### config.mk
export PLATFORM = asap7
export DESIGN_NAME = ksa_swap_fsm
export DESIGN_NICKNAME = d
export VERILOG_FILES = /design/src/rtl/ksa_swap_fsm.sv
export SDC_FILE = /design/constraint.sdc
export NUM_CORES = 1
export LEC_CHECK = 0
export BUFFER_PORTS_ARGS = -buffer_cell BUFx4_ASAP7_75t_R
export CAP_MARGIN = 20
export CORE_MARGIN = 1.5
export CORE_UTILIZATION = 40
export CORNER = BC
export CTS_CLUSTER_SIZE = 30
export DETAILED_ROUTE_END_ITERATION = 6
export PLACE_DENSITY = 0.65
export SYNTH_ARGS = -nofsm -noshare
export SYNTH_HDL_FRONTEND = slang
export SYNTH_SLANG_ARGS = --single-unit
### constraint.sdc
# times in ps, capacitances in fF
create_clock -name clk -period 325 [get_ports clk]
set_clock_uncertainty 10 [all_clocks]
set_input_delay 81.25 -clock clk [delete_from_list [all_inputs] [get_ports clk]]
set_output_delay 81.25 -clock clk [all_outputs]
set_load 2 [all_outputs]
### src/rtl/ksa_swap_fsm.sv
// ksa_swap_fsm
// RC4 key-scheduling stage. After the S-memory init stage has written S[i]=i,
// this block runs the 256-iteration swap loop
//   j = j + S[i] + key[i mod KEY_BYTES]; swap(S[i], S[j])
// over a shared single-port S-memory with one cycle of read latency.
//
// Ports
//   clk         : rising-edge clock
//   reset       : asynchronous, active-low reset
//   start       : level run request, sampled only in IDLE and DONE
//   secret_key  : key, byte 0 in the most significant byte; latched on leaving IDLE
//   q           : S-memory read data (valid the cycle after the address)
//   address     : S-memory address
//   data        : S-memory write data
//   wren        : S-memory write enable
//   busy        : high in every state except IDLE and DONE
//   done        : high in DONE only
module ksa_swap_fsm #(
  parameter int KEY_BYTES = 3
) (
  input  logic                     clk,
  input  logic                     reset,
  input  logic                     start,
  input  logic [8*KEY_BYTES-1:0]   secret_key,
  input  logic [7:0]               q,
  output logic [7:0]               address,
  output logic [7:0]               data,
  output logic                     wren,
  output logic                     busy,
  output logic                     done
);

  localparam int KW = (KEY_BYTES > 1) ? $clog2(KEY_BYTES) : 1;
  localparam logic [KW-1:0] KIDX_LAST = KW'(KEY_BYTES - 1);

  typedef enum logic [2:0] {
    S_IDLE,
    S_ADDR_I,
    S_READ_I,
    S_ADDR_J,
    S_READ_J,
    S_WRITE_I,
    S_WRITE_J,
    S_DONE
  } state_t;

  state_t                 state_q, state_d;
  logic [7:0]             i_q, i_d;
  logic [7:0]             j_q, j_d;
  logic [KW-1:0]          kidx_q, kidx_d;
  logic [7:0]             si_q, si_d;
  logic [7:0]             sj_q, sj_d;
  logic [8*KEY_BYTES-1:0] key_q, key_d;
  logic [7:0]             key_byte;

  // Key byte 0 sits in the MSBs, so index kidx selects from the top down.
  always_comb begin
    key_byte = '0;
    for (int unsigned k = 0; k < KEY_BYTES; k++) begin
      if (kidx_q == KW'(k)) begin
        key_byte = key_q[8*(KEY_BYTES-1-k) +: 8];
      end
    end
  end

  always_ff @(posedge clk or negedge reset) begin
    if (!reset) begin
      state_q <= S_IDLE;
      i_q     <= '0;
      j_q     <= '0;
      kidx_q  <= '0;
      si_q    <= '0;
      sj_q    <= '0;
      key_q   <= '0;
    end else begin
      state_q <= state_d;
      i_q     <= i_d;
      j_q     <= j_d;
      kidx_q  <= kidx_d;
      si_q    <= si_d;
      sj_q    <= sj_d;
      key_q   <= key_d;
    end
  end

  // Next-state and register updates
  always_comb begin
    state_d = state_q;
    i_d     = i_q;
    j_d     = j_q;
    kidx_d  = kidx_q;
    si_d    = si_q;
    sj_d    = sj_q;
    key_d   = key_q;

    case (state_q)
      S_IDLE: begin
        if (start) begin
          state_d = S_ADDR_I;
          i_d     = '0;
          j_d     = '0;
          kidx_d  = '0;
          key_d   = secret_key;
        end
      end
      S_ADDR_I: state_d = S_READ_I;
      S_READ_I: begin
        // q now holds S[i]; j arithmetic wraps mod 256.
        si_d    = q;
        j_d     = j_q + q + key_byte;
        state_d = S_ADDR_J;
      end
      S_ADDR_J: state_d = S_READ_J;
      S_READ_J: begin
        sj_d    = q;
        state_d = S_WRITE_I;
      end
      S_WRITE_I: state_d = S_WRITE_J;
      S_WRITE_J: begin
        if (i_q == 8'hFF) begin
          state_d = S_DONE;
        end else begin
          i_d     = i_q + 8'd1;
          kidx_d  = (kidx_q == KIDX_LAST) ? '0 : kidx_q + KW'(1);
          state_d = S_ADDR_I;
        end
      end
      S_DONE: begin
        if (!start) state_d = S_IDLE;
      end
      default: state_d = S_IDLE;
    endcase
  end

  // Moore output decode
  always_comb begin
    address = '0;
    data    = '0;
    wren    = 1'b0;
    busy    = 1'b1;
    done    = 1'b0;

    case (state_q)
      S_IDLE:    busy = 1'b0;
      S_ADDR_I:  address = i_q;
      S_READ_I:  address = i_q;
      S_ADDR_J:  address = j_q;
      S_READ_J:  address = j_q;
      S_WRITE_I: begin
        address = i_q;
        data    = sj_q;
        wren    = 1'b1;
      end
      S_WRITE_J: begin
        address = j_q;
        data    = si_q;
        wren    = 1'b1;
      end
      S_DONE: begin
        busy = 1'b0;
        done = 1'b1;
      end
      default: busy = 1'b0;
    endcase
  end

endmodule

======== After elaboration in Yosys (flattened, before gate mapping) ========
Index checks and enable logic that the tools add are counted.
Widths: inputs -> output; s select.
cells by class
  add/sub/neg operators ................... 4
  eq/ne operators ......................... 13
  multiplexer cells ....................... 20
  reduce and logical (&&, ||, !) cells .... 12
operator list
  cell                 count
  $pmux 8 s2           4
  $mux 8               5
  $pmux 3 s8           1
  $add 8x8->8          2
  $eq 3x3->1 const B   4
  $mux 3               3
  $add 8x1->8 const B  1
  $eq 8x8->1 const B   1
  $eq 3x2->1 const B   2
  $mux 2               3
  $ne 2x2->1 const B   3
  $reduce_and 2->1     3
  $reduce_or 3->1      2
  $pmux 2 s2           1
  $reduce_bool 2->1    2
  $reduce_or 2->1      2
  $eq 3x1->1 const B   1
  $logic_not 3->1      1
  $mux 1               3
  $reduce_and 3->1     1
  $add 2x1->2 const B  1
  $eq 2x1->1 const B   1
  $eq 2x2->1 const B   1
  $logic_not 2->1      1
storage, ports and cells
  flip-flop bits (word level) ............. 61
  output and inout bits ................... 19
  word-level logic and storage cells ...... 56

======== Longest topological paths before layout ========
Gate-level depths: netlist of the first run.
  depth in word-level cells ............... 6
  gate-level depth with buffers ........... 15

======== Least setup slack after synthesis of the first run ========
OpenSTA, ideal clock, no wires.
  path type ............................... register to register
  start point ............................. reg kidx_q[1]
  end point ............................... reg j_q[7]
  library setup time ...................... 15.5 ps
  arrival time ............................ 319.6 ps
  setup slack ............................. -20.1 ps
  cell stages (with the launch flop) ...... 16
  buffers on the path ..................... 1
  cell sequence ........................... DFFASRHQNx1 INVx1 BUFx2 NAND2x1 AO32x1 FAx1 INVx1 NAND2x1 INVx1 FAx1 MAJx2 OA21x2 MAJx2 MAJx2 XNOR2x1 OAI22x1
on the way
  cells in the longest elaborated chain, start to end .. 6
ends and longest elaborated chain
  what                    RTL line  source
  from (decl)             50        logic [KW-1:0] kidx_q, kidx_d;
  from (signal assigned)  79        kidx_q <= kidx_d;
  $logic_not 2->1         60        if (kidx_q == KW'(k)) begin
  $mux 8 (2 in a row)     60
  $mux 8 *                60
  $add 8x8->8 *           110       j_d = j_q + q + key_byte;
  $pmux 8 s2 *            96        case (state_q)
  to (signal assigned)    78        j_q <= j_d;
  to (decl)               49        logic [7:0] j_q, j_d;
Every way passes the cells marked *; elsewhere a longest branch is shown, timed or not.
A chain may end at the register's enable or synchronous reset.

======== Worst setup path after layout of the first run ========
Ends and elaborated chain as after synthesis.

==> results by group, run 1 <==
Synthesis
  – Seq cells post-synth: 61
  – Synth Warn #: 1
  – Number of distinct library cell variants in the gate-level netlist after synthesis: 35
  – Netlist area before placement: 50.96 µm²
  – Post-synthesis async set-or-reset flop share: 100.0%
  – Average cell area after synthesis: ~0.15 µm²
  – Prevailing post-synth register cell: DFFASRHQNx1
  – Area fraction of the dominant cell type after synthesis: 45.38%
  – Cell taking the most area after synthesis: DFFASRHQNx1
  – Syn Inst Count: 337
  – Sequential area share after synthesis: between 40% and 50%
  – Leading cell types by total area after synthesis: DFFASRHQNx1 (45%), AO21x1 (8.6%), NOR2x1 (7.7%)

Die
  – Standard-cell row count: 41
  – Placeable core region: 124.3 µm²
  – I/O Pins: 54
  – Effective utilization at floorplan: 40.98%
  – Die width: 14.29 µm
  – Full die area: around 200 µm²
  – Die H: 14.29 µm

Clock tree
  – Cell chosen for the clock root: BUFx4
  – Reg clk slew, reported paths: 17 ps
  – Total CTS buffers: 9
  – Number of hold buffers added after cts: 0
  – TritonCTS clock tree: done
  – Worst-case clock buffer depth: 2
  – CTS H-tree depth: 3
  – Clock latency on the worst-skew pair: 47 ps
  – Number of clock sinks seen by CTS: 61

Cells and area
  – Share of the core filled with cells: 50.99%
  – Synth-to-layout area growth: 24.41%
  – Total area of multi-input combinational cells: 24.41 µm²
  – Proportion of layout cells with a drive suffix above 1: between 30% and 40%
  – Leading cell type in the layout, fill and taps excluded: BUFx4
  – Final-layout fill cell count: about 650
  – Commonest cells after routing, fill and taps aside: BUFx4 (62), DFFASRHQNx1 (61), TIEHIx1 (61)
  – Final layout net count: 504
  – Count of inserted antenna diode cells: 0
  – Register Area: 23.12 µm²

Job
  – # Max-Cap Violations: 0

Routing
  – M2 Wirelength: between 300 and 400 µm
  – Post-detailed-route wirelength per cell: 1.750 µm
  – M3 Routed Length: 464 µm
  – Vias per inst: 6.214
  – DR iter-0 viols: 112
  – ANT nets after route: 0
  – Detailed-route wire length: 959 µm
  – DRT Pass-1 Iters: 3
  – Routed length on M4: just under 90 µm
  – Via count of the routed design: 3,405
  – DRC viols: 0

Worst setup path
  – R2R Path End: j_q[7]
  – Arr. time, crit path: ~360 ps
  – Critical Path Source Type: flop
  – Internal reg-to-reg setup slack: -9 ps
  – Path depth of the worst reg2reg path: 13
  – Required @ worst endpoint: 348 ps
  – Capturing element type of the critical path: flop
  – Worst Setup Path Type: flop to flop
  – CP Max Fanout: 4
  – R2r startpoint: kidx_q[1]

Pwr
  – Switching power of the nets: 0.8359 mW
  – Sw Share: 38.87%
  – Fraction of power consumed by the clock network: 11.4%
  – Static Leakage: 31.85 nW
  – Combinational Power Share: 59.5%
  – Areal power density over the cells: 33,920 nW/µm²
  – Relative contribution of sequential cells to total power: roughly 29%
  – Worst-case vdd ir drop: 0.01406 V
  – Cell internal pwr: 1.315 mW
  – Total power consumption of the routed design: 2.151 mW

STA
  – Headroom to the max-slew limit: between 50% and 60%
  – Unrepaired setup endpoints after global routing: true
  – Actual transition at the worst max-transition pin: 135.2 ps
  – Setup WS post-layout: -9.235 ps
  – Total setup violations reported at the end of the flow: 1
  – Total count of hold-check failures in the final report: 0
  – Number of pins exceeding their max-slew limit in the final report: 0
  – Maximum frequency from static timing analysis: 2.992 GHz
  – Final critical delay including setup and external delays: 334.2 ps
  – Fin crit share: 102.8%

Hold path
  – End point of the most critical hold path: j_q[5]
  – Class of the most critical hold timing path: flop to flop
  – Launch point of the worst hold path: j_q[5]
  – Min-Delay Path Depth: 1

Placed design
  – Setup slack after placement: -10.11 ps
  – Port Buffers: 53
  – Placer Congestion: 0.5212
  – HPWL after detailed placement: 733.7 µm

Global routing
  – Number of global-route vias before repair: 3,265
  – Largest net degree at the start of global routing: 62
  – Remaining global-route overflow: 0
  – GRT Total Usage: 6.013%
  – Wire length of the first global-routing pass: 1607 µm

Outcome
  – Status: finished, violations left
  – Violated checks: negative setup slack
worst max-delay path, cell delays in order, from the launching register on:
cell and delay [ps]:
DFFASRHQNx1 53, BUFx3 20, BUFx3 13, NAND2x1 5, AO32x1 26, FAx1 42
INVx1 18, FAx1 23, MAJx2 24, OA21x2 18, MAJx2 20, MAJx2 21
XNOR2x1 16, OAI22x1 10
per-stage QoR:
step	cell area (µm²)	setup TNS [ps]	hold slack, ps	cells
5_1_grt	63.39	-21.25	35.95	548
6_report	63.39	-9.235	34.52	548
3_5_place_dp	61.08	-10.11	34.68	528
4_1_cts	63.28	-7.959	34.90	547
2_1_floorplan	53.74	-13.47	32.07	397
3_3_place_gp	61.08	-5.766	34.16	528
flip-flops by register name, indices dropped and copies added, names as in the netlist:
name and cells:
sj_q 8, key_q 24, j_q 8, state_q 3
si_q 8, kidx_q 2, i_q 8
final cells by class:
cell class	count	share of cell area [%]
tie	61	4.209
clock buffer	12	2.553
timing repair buffer	76	11.80
sequential	61	36.48
inverter	28	2.185
tap	82	3.772
clock inverter	4	0.5060
multi-input combinational	224	38.50
worst max path at each step:
stage | startpoint | depth (start not counted) | endpoint
6_report | kidx_q[1] | 13 | j_q[7]
5_1_grt | kidx_q[1] | 13 | j_q[7]
4_1_cts | kidx_q[1] | 14 | j_q[7]
3_5_place_dp | kidx_q[1] | 14 | j_q[7]
3_3_place_gp | kidx_q[1] | 14 | j_q[7]
2_1_floorplan | kidx_q[1] | 15 | j_q[7]
Yosys cell counts, types with 2 or more instances:
library cell / count
DFFASRHQNx1: 61
AO21x1: 50
NOR2x1: 45
INVx1: 22
OAI22x1: 22
NAND2x1: 16
BUFx2: 13
XNOR2x2: 10
FAx1: 8
OR3x1: 8
AND2x2: 7
AND3x1: 7
OR2x2: 7
AO32x1: 6
OA21x2: 6
BUFx3: 5
BUFx6f: 5
INVx2: 5
MAJx2: 4
NOR2x2: 4
XNOR2x1: 4
OA211x2: 3
OR4x1: 3
AND4x1: 2
OAI21x1: 2
OR3x2: 2
XOR2x2: 2
power groups by stage:
| stage | sequential (mW) | clock (mW) | combinational, mW |
|---|---|---|---|
| finish | 0.625 | 0.245 | 1.28 |
| detailed placement | 0.633 | 0 | 1.27 |
| global route | 0.636 | 0.257 | 1.34 |
| global placement | 0.632 | 0 | 1.26 |
| floorplan | 0.599 | 0 | 1.09 |
| CTS | 0.627 | 0.249 | 1.28 |
per-layer routing:
layer,global-route usage (%),vias to the layer above,share of wire (%)
M6,0,0,0
M2,13.10,1894,39
M3,11.45,177,48
M7,0,-,0
M4,2.625,36,9.2
M1,-,1298,-
M5,2.419,0,3.5
kinds of logic after synthesis:
| family | share of synthesized area (%) |
|---|---|
| AO/OA/AOI/OAI | 20.11 |
| AND/OR/NAND/NOR | 18.23 |
| XOR/XNOR | 5.150 |
| buffers and inverters | 6.810 |
| other | 0.08584 |
| adder cells (fa/ha/maj) | 4.235 |
| flip-flops | 45.38 |
what timing repair did:
action / in CTS / in global routing
pin swaps: 4 / 3
cloned: 0 / 0
setup endpoints to repair: 1 / 4
resized for setup: 0 / 2
setup buffers: 3 / 1
(Power assumes the default switching activity.)
==> run 2, diff against run 1 <==
--- a/config.mk
+++ b/config.mk
@@ -8,11 +8,12 @@
 export BUFFER_PORTS_ARGS = -buffer_cell BUFx4_ASAP7_75t_R
 export CAP_MARGIN = 20
 export CORE_MARGIN = 1.5
-export CORE_UTILIZATION = 40
+export CORE_UTILIZATION = 53
 export CORNER = BC
 export CTS_CLUSTER_SIZE = 30
 export DETAILED_ROUTE_END_ITERATION = 6
-export PLACE_DENSITY = 0.65
+export PLACE_DENSITY = 0.81
+export RECOVER_POWER = 25
 export SYNTH_ARGS = -nofsm -noshare
 export SYNTH_HDL_FRONTEND = slang
 export SYNTH_SLANG_ARGS = --single-unit
==> run 2 against run 1 <==
Compared with the run above: the run still ends with negative setup slack unresolved; non-clock buffer count unchanged; combinational power about the same; global-route usage increased by 1.3 points; critical path depth increased by 1; setup slack got worse by 4.3 ps; via count increased by 0.97%; design area decreased by 1.3%; die area decreased by 20%; clock-buffer cell count increased by 1; maximum frequency decreased by 1.3%; first-iteration DRC count decreased by 29%; critical endpoint unchanged.
==> results by group, run 2 (synthesis results as in run 1) <==
Cells and area
  – Proportion of layout cells with a drive suffix above 1: 31.76%
  – Post-route design area: 62.58 µm²
  – Final-layout fill cell count: between 400 and 500
  – Register Area: between 20 and 25 µm²
  – Count of inserted antenna diode cells: 0
  – Synth-to-layout area growth: 22.80%
  – Commonest cells after routing, fill and taps aside: DFFASRHQNx1 (61), TIEHIx1 (61), BUFx4 (52)
  – Largest register by flop count: key_q
  – Total area of multi-input combinational cells: 24.39 µm²
  – Largest register FFs: 24
  – Final layout net count: slightly above 500

Clock tree
  – Total CTS buffers: 9
  – Post_cts resized: 0
  – CTS H-tree depth: 3
  – Cell chosen for the clock root: BUFx2
  – Number of hold buffers added after cts: 0
  – Number of clock sinks seen by CTS: 61
  – Clock latency on the worst-skew pair: approximately 45 ps
  – TritonCTS clock tree: done
  – Worst-case clock buffer depth: 2
  – Reg clk slew, reported paths: 21 ps

Die
  – Standard-cell row count: 35
  – Die width: 12.81 µm
  – Effective utilization at floorplan: 55.17%
  – I/O Pins: 54
  – Full die area: 164.0 µm²
  – Placeable core region: 92.36 µm²
  – Die H: between 10 and 15 µm

Worst setup path
  – Arr. time, crit path: 359 ps
  – R2r startpoint: kidx_q[1]
  – Path depth of the worst reg2reg path: 14
  – Critical Path Source Type: flop
  – Worst setup startpoint: kidx_q[1]
  – CP Max Fanout: 5
  – Capturing element type of the critical path: flop
  – Worst Setup Path Type: flop to flop
  – Required @ worst endpoint: approximately 350 ps

STA
  – Final-layout worst hold slack: approximately 34 ps
  – Unrepaired setup endpoints after global routing: true
  – Total count of hold-check failures in the final report: 0
  – Actual transition at the worst max-transition pin: ~200 ps
  – Total setup violations reported at the end of the flow: 1
  – Setup WS post-layout: -13.57 ps
  – Fin crit share: 104.2%
  – Headroom to the max-slew limit: approximately 37%
  – Number of pins exceeding their max-slew limit in the final report: 0
  – Sum of negative setup slack: -13.57 ps
  – Final critical delay including setup and external delays: 338.6 ps
  – Maximum frequency from static timing analysis: approximately 3.0 GHz

Placed design
  – Cell area after placement: just over 60 µm²
  – Placer Congestion: approximately 0.54
  – HPWL after detailed placement: 717.5 µm
  – Port Buffers: 53

Global routing
  – Remaining global-route overflow: 0
  – GRT Total Usage: 7.358%
  – Largest net degree at the start of global routing: 62
  – Wire length of the first global-routing pass: ~1600 µm
  – Number of global-route vias before repair: approximately 3,300

Job
  – # Max-Cap Violations: 0

Routing
  – DRC viols: 0
  – DRT Pass-1 Iters: 4
  – DR iter-0 viols: 79
  – Routed length on M4: 84 µm
  – ANT nets after route: 0
  – Post-detailed-route wirelength per cell: 1.750 µm
  – M3 Routed Length: between 400 and 500 µm
  – M2 Wirelength: 329 µm
  – Detailed-route wire length: 938 µm
  – Vias per inst: ~6.4
  – Via count of the routed design: 3,438

Pwr
  – Total power consumption of the routed design: 2.105 mW
  – Worst-case vdd ir drop: 0.01230 V
  – Static Leakage: 31.32 nW
  – Areal power density over the cells: 33,640 nW/µm²

Hold path
  – Launch point of the worst hold path: j_q[5]
  – Min-Delay Path Depth: 1
  – Class of the most critical hold timing path: flop to flop

Outcome
  – Status: finished, violations left
  – Violated checks: negative setup slack
run 2: cell count changes in the layout (fill, tap and decap cells not counted), sizes merged:
cell  previous run  this run
BUF             88        89
INV             32        31
run 2: layout make-up:
type | instances | area share (%)
clock inverter | 3 | 0.3495
clock buffer | 13 | 2.004
tie | 61 | 4.264
sequential | 61 | 36.95
timing repair buffer | 76 | 12.00
tap | 70 | 3.262
multi-input combinational | 224 | 38.98
inverter | 28 | 2.190
run 2: where the power goes:
group	leakage (nW)	total (mW)	switching, mW	internal (mW)
clock network	1.04	0.188	0.102	0.0865
logic	23.4	1.29	0.573	0.719
registers	6.89	0.625	0.157	0.467
total	31.3	2.11	0.833	1.27
run 2: path summary, 6_finish.rpt:
check                              to  slack, ps
max                            j_q[7]        -14
min                            j_q[5]         34
max reg2reg                    j_q[7]        -14
min reg2reg                    j_q[5]         34
max in group asynchronous    key_q[2]        202
min in group asynchronous  state_q[1]         59
run 2: timing repair:
action,4_1_cts,5_1_grt
setup buffers,4,0
setup endpoints to repair,1,3
pin swaps,4,0
cloned,0,0
run 2: critical path, cell delays in order (launching register included):
cell and delay, ps:
DFFASRHQNx1 60, BUFx6f 21, NAND2x1 7, AO32x1 22, FAx1 39, INVx1 13, NAND2x1 9, INVx1 12
FAx1 20, MAJx2 25, OA21x2 18, MAJx2 20, MAJx2 21, XNOR2x1 16, OAI22x1 10
run 2: per-stage QoR:
step,instances,setup WS (ps),util (%)
after global routing,536,-27.33,67.75
final,536,-13.57,67.75
after detailed placement,516,-14.65,65.81
after floorplan,397,-13.47,-
after global placement,516,-7.649,65.81
after CTS,536,-11.71,67.78
run 2: metal layers:
layer  vias up  share of wire, %  track usage (%)
M5           0               3.5            2.561
M4          35               9.0            2.370
M1        1298                 -                -
M3         199                52            15.20
M2        1906                35            15.75
M6           0                 0                0
M7           -                 0                0
==> run 3, diff against run 2 <==
--- a/config.mk
+++ b/config.mk
@@ -8,11 +8,11 @@
 export BUFFER_PORTS_ARGS = -buffer_cell BUFx4_ASAP7_75t_R
 export CAP_MARGIN = 20
 export CORE_MARGIN = 1.5
-export CORE_UTILIZATION = 53
+export CORE_UTILIZATION = 63
 export CORNER = BC
 export CTS_CLUSTER_SIZE = 30
 export DETAILED_ROUTE_END_ITERATION = 6
-export PLACE_DENSITY = 0.81
+export PLACE_DENSITY = 0.89
 export RECOVER_POWER = 25
 export SYNTH_ARGS = -nofsm -noshare
 export SYNTH_HDL_FRONTEND = slang
==> constraint.sdc (replaced) <==
# times in ps, capacitances in fF
create_clock -name clk -period 410 [get_ports clk]
set_clock_uncertainty 10 [all_clocks]
set_input_delay 102.5 -clock clk [delete_from_list [all_inputs] [get_ports clk]]
set_output_delay 102.5 -clock clk [all_outputs]
set_load 2 [all_outputs]
==> run 3 against run 2 <==
Compared with the run above: the flow now finishes without violations; clock-buffer cell count is the same; clock power fell by 12%; die area shrank 12%; via count decreased by 1.2%; total power is 24% lower; wire length is 2.0% lower; combinational power fell by 28%; register-to-register slack improved by 45 ps; hold slack better by 0.88 ps; non-clock buffer count down 20.
==> results by group, run 3 (synthesis results as in run 1) <==
Outcome
  – Status: complete, no violations

Routing
  – Vias per inst: 6.676
  – Via count of the routed design: ~3,400
  – ANT nets after route: 0
  – DR iter-0 viols: 149
  – DRC viols: 0
  – Post-detailed-route wirelength per cell: about 1.8 µm
  – Detailed-route wire length: 919 µm
  – DRT Pass-1 Iters: 3

Global routing
  – Wire length of the first global-routing pass: 1535 µm
  – Most Crowded Layer GR: M2
  – GRT Total Usage: about 8.0%
  – Remaining global-route overflow: 0
  – M4 track demand over resource in global routing: 2.324%
  – Global-route M2 utilization: 16.96%
  – GRT M3 Usage: 16.45%
  – Largest net degree at the start of global routing: 62
  – Number of global-route vias before repair: 3,241

Clock tree
  – Total CTS buffers: 9
  – Reg clk slew, reported paths: 22 ps
  – Setup Buffers After CTS: 0
  – Cell chosen for the clock root: BUFx2
  – Number of hold buffers added after cts: 0
  – TritonCTS clock tree: done
  – Worst-case clock buffer depth: 2
  – Clock latency on the worst-skew pair: 44 ps
  – Post_cts resized: 0
  – CTS H-tree depth: 3
  – Number of clock sinks seen by CTS: 61

Pwr
  – Worst-case vdd ir drop: 0.009659 V
  – Switching power of the nets: 0.6429 mW
  – Sw Share: 40.24%
  – Fraction of power consumed by the clock network: ~10%
  – Combinational Power Share: 58.5%
  – Relative contribution of sequential cells to total power: 31.2%
  – Areal power density over the cells: 26,340 nW/µm²
  – Cell internal pwr: 0.9545 mW
  – Total power consumption of the routed design: ~1.6 mW
  – Static Leakage: 29.46 nW

Cells and area
  – Commonest cells after routing, fill and taps aside: DFFASRHQNx1 (61), TIEHIx1 (61), BUFx4 (52)
  – Total area of multi-input combinational cells: 24.33 µm²
  – Proportion of layout cells with a drive suffix above 1: 28.31%
  – Final-layout fill cell count: roughly 380
  – Count of inserted antenna diode cells: 0
  – Final layout net count: 484
  – Final Instance Count excl. Fillers: approximately 510
  – Largest register by flop count: key_q
  – Register Area: 23.12 µm²
  – Synth-to-layout area growth: 19.00%
  – Largest register FFs: 24

Job
  – # Max-Cap Violations: 0

STA
  – Unrepaired setup endpoints after global routing: false
  – Fin crit share: 92.40%
  – Number of pins exceeding their max-slew limit in the final report: 0
  – Maximum frequency from static timing analysis: 2.640 GHz
  – Final critical delay including setup and external delays: 378.9 ps
  – Total count of hold-check failures in the final report: 0
  – Actual transition at the worst max-transition pin: 204.8 ps
  – Headroom to the max-slew limit: 36.00%
  – Sum of negative setup slack: 0 ps
  – Total setup violations reported at the end of the flow: 0

Die
  – Placeable core region: 77.45 µm²
  – Die width: 11.99 µm
  – Die H: 11.99 µm
  – Standard-cell row count: 32
  – Effective utilization at floorplan: 65.79%
  – Full die area: 143.8 µm²
  – I/O Pins: 54

Worst setup path
  – Critical Path Max Stage Delay: around 61 ps
  – Critical path, cell by cell: INVx1, NAND2x1, AO32x1, FAx1, INVx1, NAND2x1, INVx1, FAx1, MAJx2, OA21x2, MAJx2, MAJx2, XNOR2x1, OAI22x1
  – Internal reg-to-reg setup slack: 31 ps
  – Path depth of the worst reg2reg path: 14
  – Capturing element type of the critical path: flop
  – Worst path slowest cell: DFFASRHQNx1
  – Worst Setup Path Type: flop to flop
  – Critical Path Source Type: flop
  – Arr. time, crit path: around 400 ps
  – Required @ worst endpoint: 429 ps
  – Number of stages on the worst setup path: 14
  – Cell type group with the largest total delay on the critical path: adder cells
  – Count of buffer and inverter cells on the critical path: 3
  – CP Max Fanout: 8

Placed design
  – Port Buffers: 53
  – Placed cells: roughly 500
  – HPWL after detailed placement: about 690 µm
  – Placer Congestion: 0.5178

Hold path
  – Min-Delay Path Depth: 1
  – Class of the most critical hold timing path: flop to flop
[run 3: changes by cell type in the layout (fill, tap and decap cells not counted)]
cell    change
AND2x2      +1
AND2x4      -1
BUFx12      +3
BUFx3      -19
BUFx6f      -1
BUFx8       -3
INVx1       +1
INVx2       -1
INVx3       -2
INVx4       +1
[run 3: final timing paths]
kind / start / endpoint
setup / recovery: kidx_q[1] / j_q[7]
hold / removal: j_q[4] / j_q[4]
setup reg to reg: kidx_q[1] / j_q[7]
hold reg to reg: j_q[4] / j_q[4]
max in group asynchronous: reset / state_q[0]
min in group asynchronous: reset / key_q[0]
[run 3: area by class of cell]
class                           count  share of cell area, %
Clock inverter                      2                 0.2645
Sequential cell                    61                  38.13
Tap cell                           64                  3.078
Timing Repair Buffer               56                  9.401
Clock buffer                       13                  2.356
Multi-Input combinational cell    224                  40.13
Tie cell                           61                  4.400
Inverter                           28                  2.236
[run 3: power by group through the flow]
stage | registers, mW | clock network (mW) | logic [mW]
6_report | 0.499 | 0.165 | 0.934
5_1_grt | 0.506 | 0.173 | 0.973
4_1_cts | 0.498 | 0.166 | 0.935
3_5_place_dp | 0.505 | 0 | 0.930
3_3_place_gp | 0.504 | 0 | 0.918
2_1_floorplan | 0.474 | 0 | 0.859
[run 3: layer usage]
| metal | part of all wire [%] | routed length, µm |
|---|---|---|
| M7 | 0 | 0 |
| M6 | 0 | 0 |
| M5 | 4.2 | 39 |
| M4 | 9.9 | 91 |
| M3 | 52 | 478 |
| M2 | 34 | 309 |
[run 3: per-stage QoR]
stage / util (%) / cell area, µm² / worst slack, ps / hold slack, ps
after floorplan: - / 53.58 / 64.92 / 32.07
after global placement: 76.28 / 59.08 / 47.79 / 34.11
after detailed placement: 76.28 / 59.08 / 37.62 / 34.41
after CTS: 78.33 / 60.67 / 32.39 / 34.92
after global routing: 78.29 / 60.64 / 17.47 / 35.33
final: 78.29 / 60.64 / 31.14 / 34.93
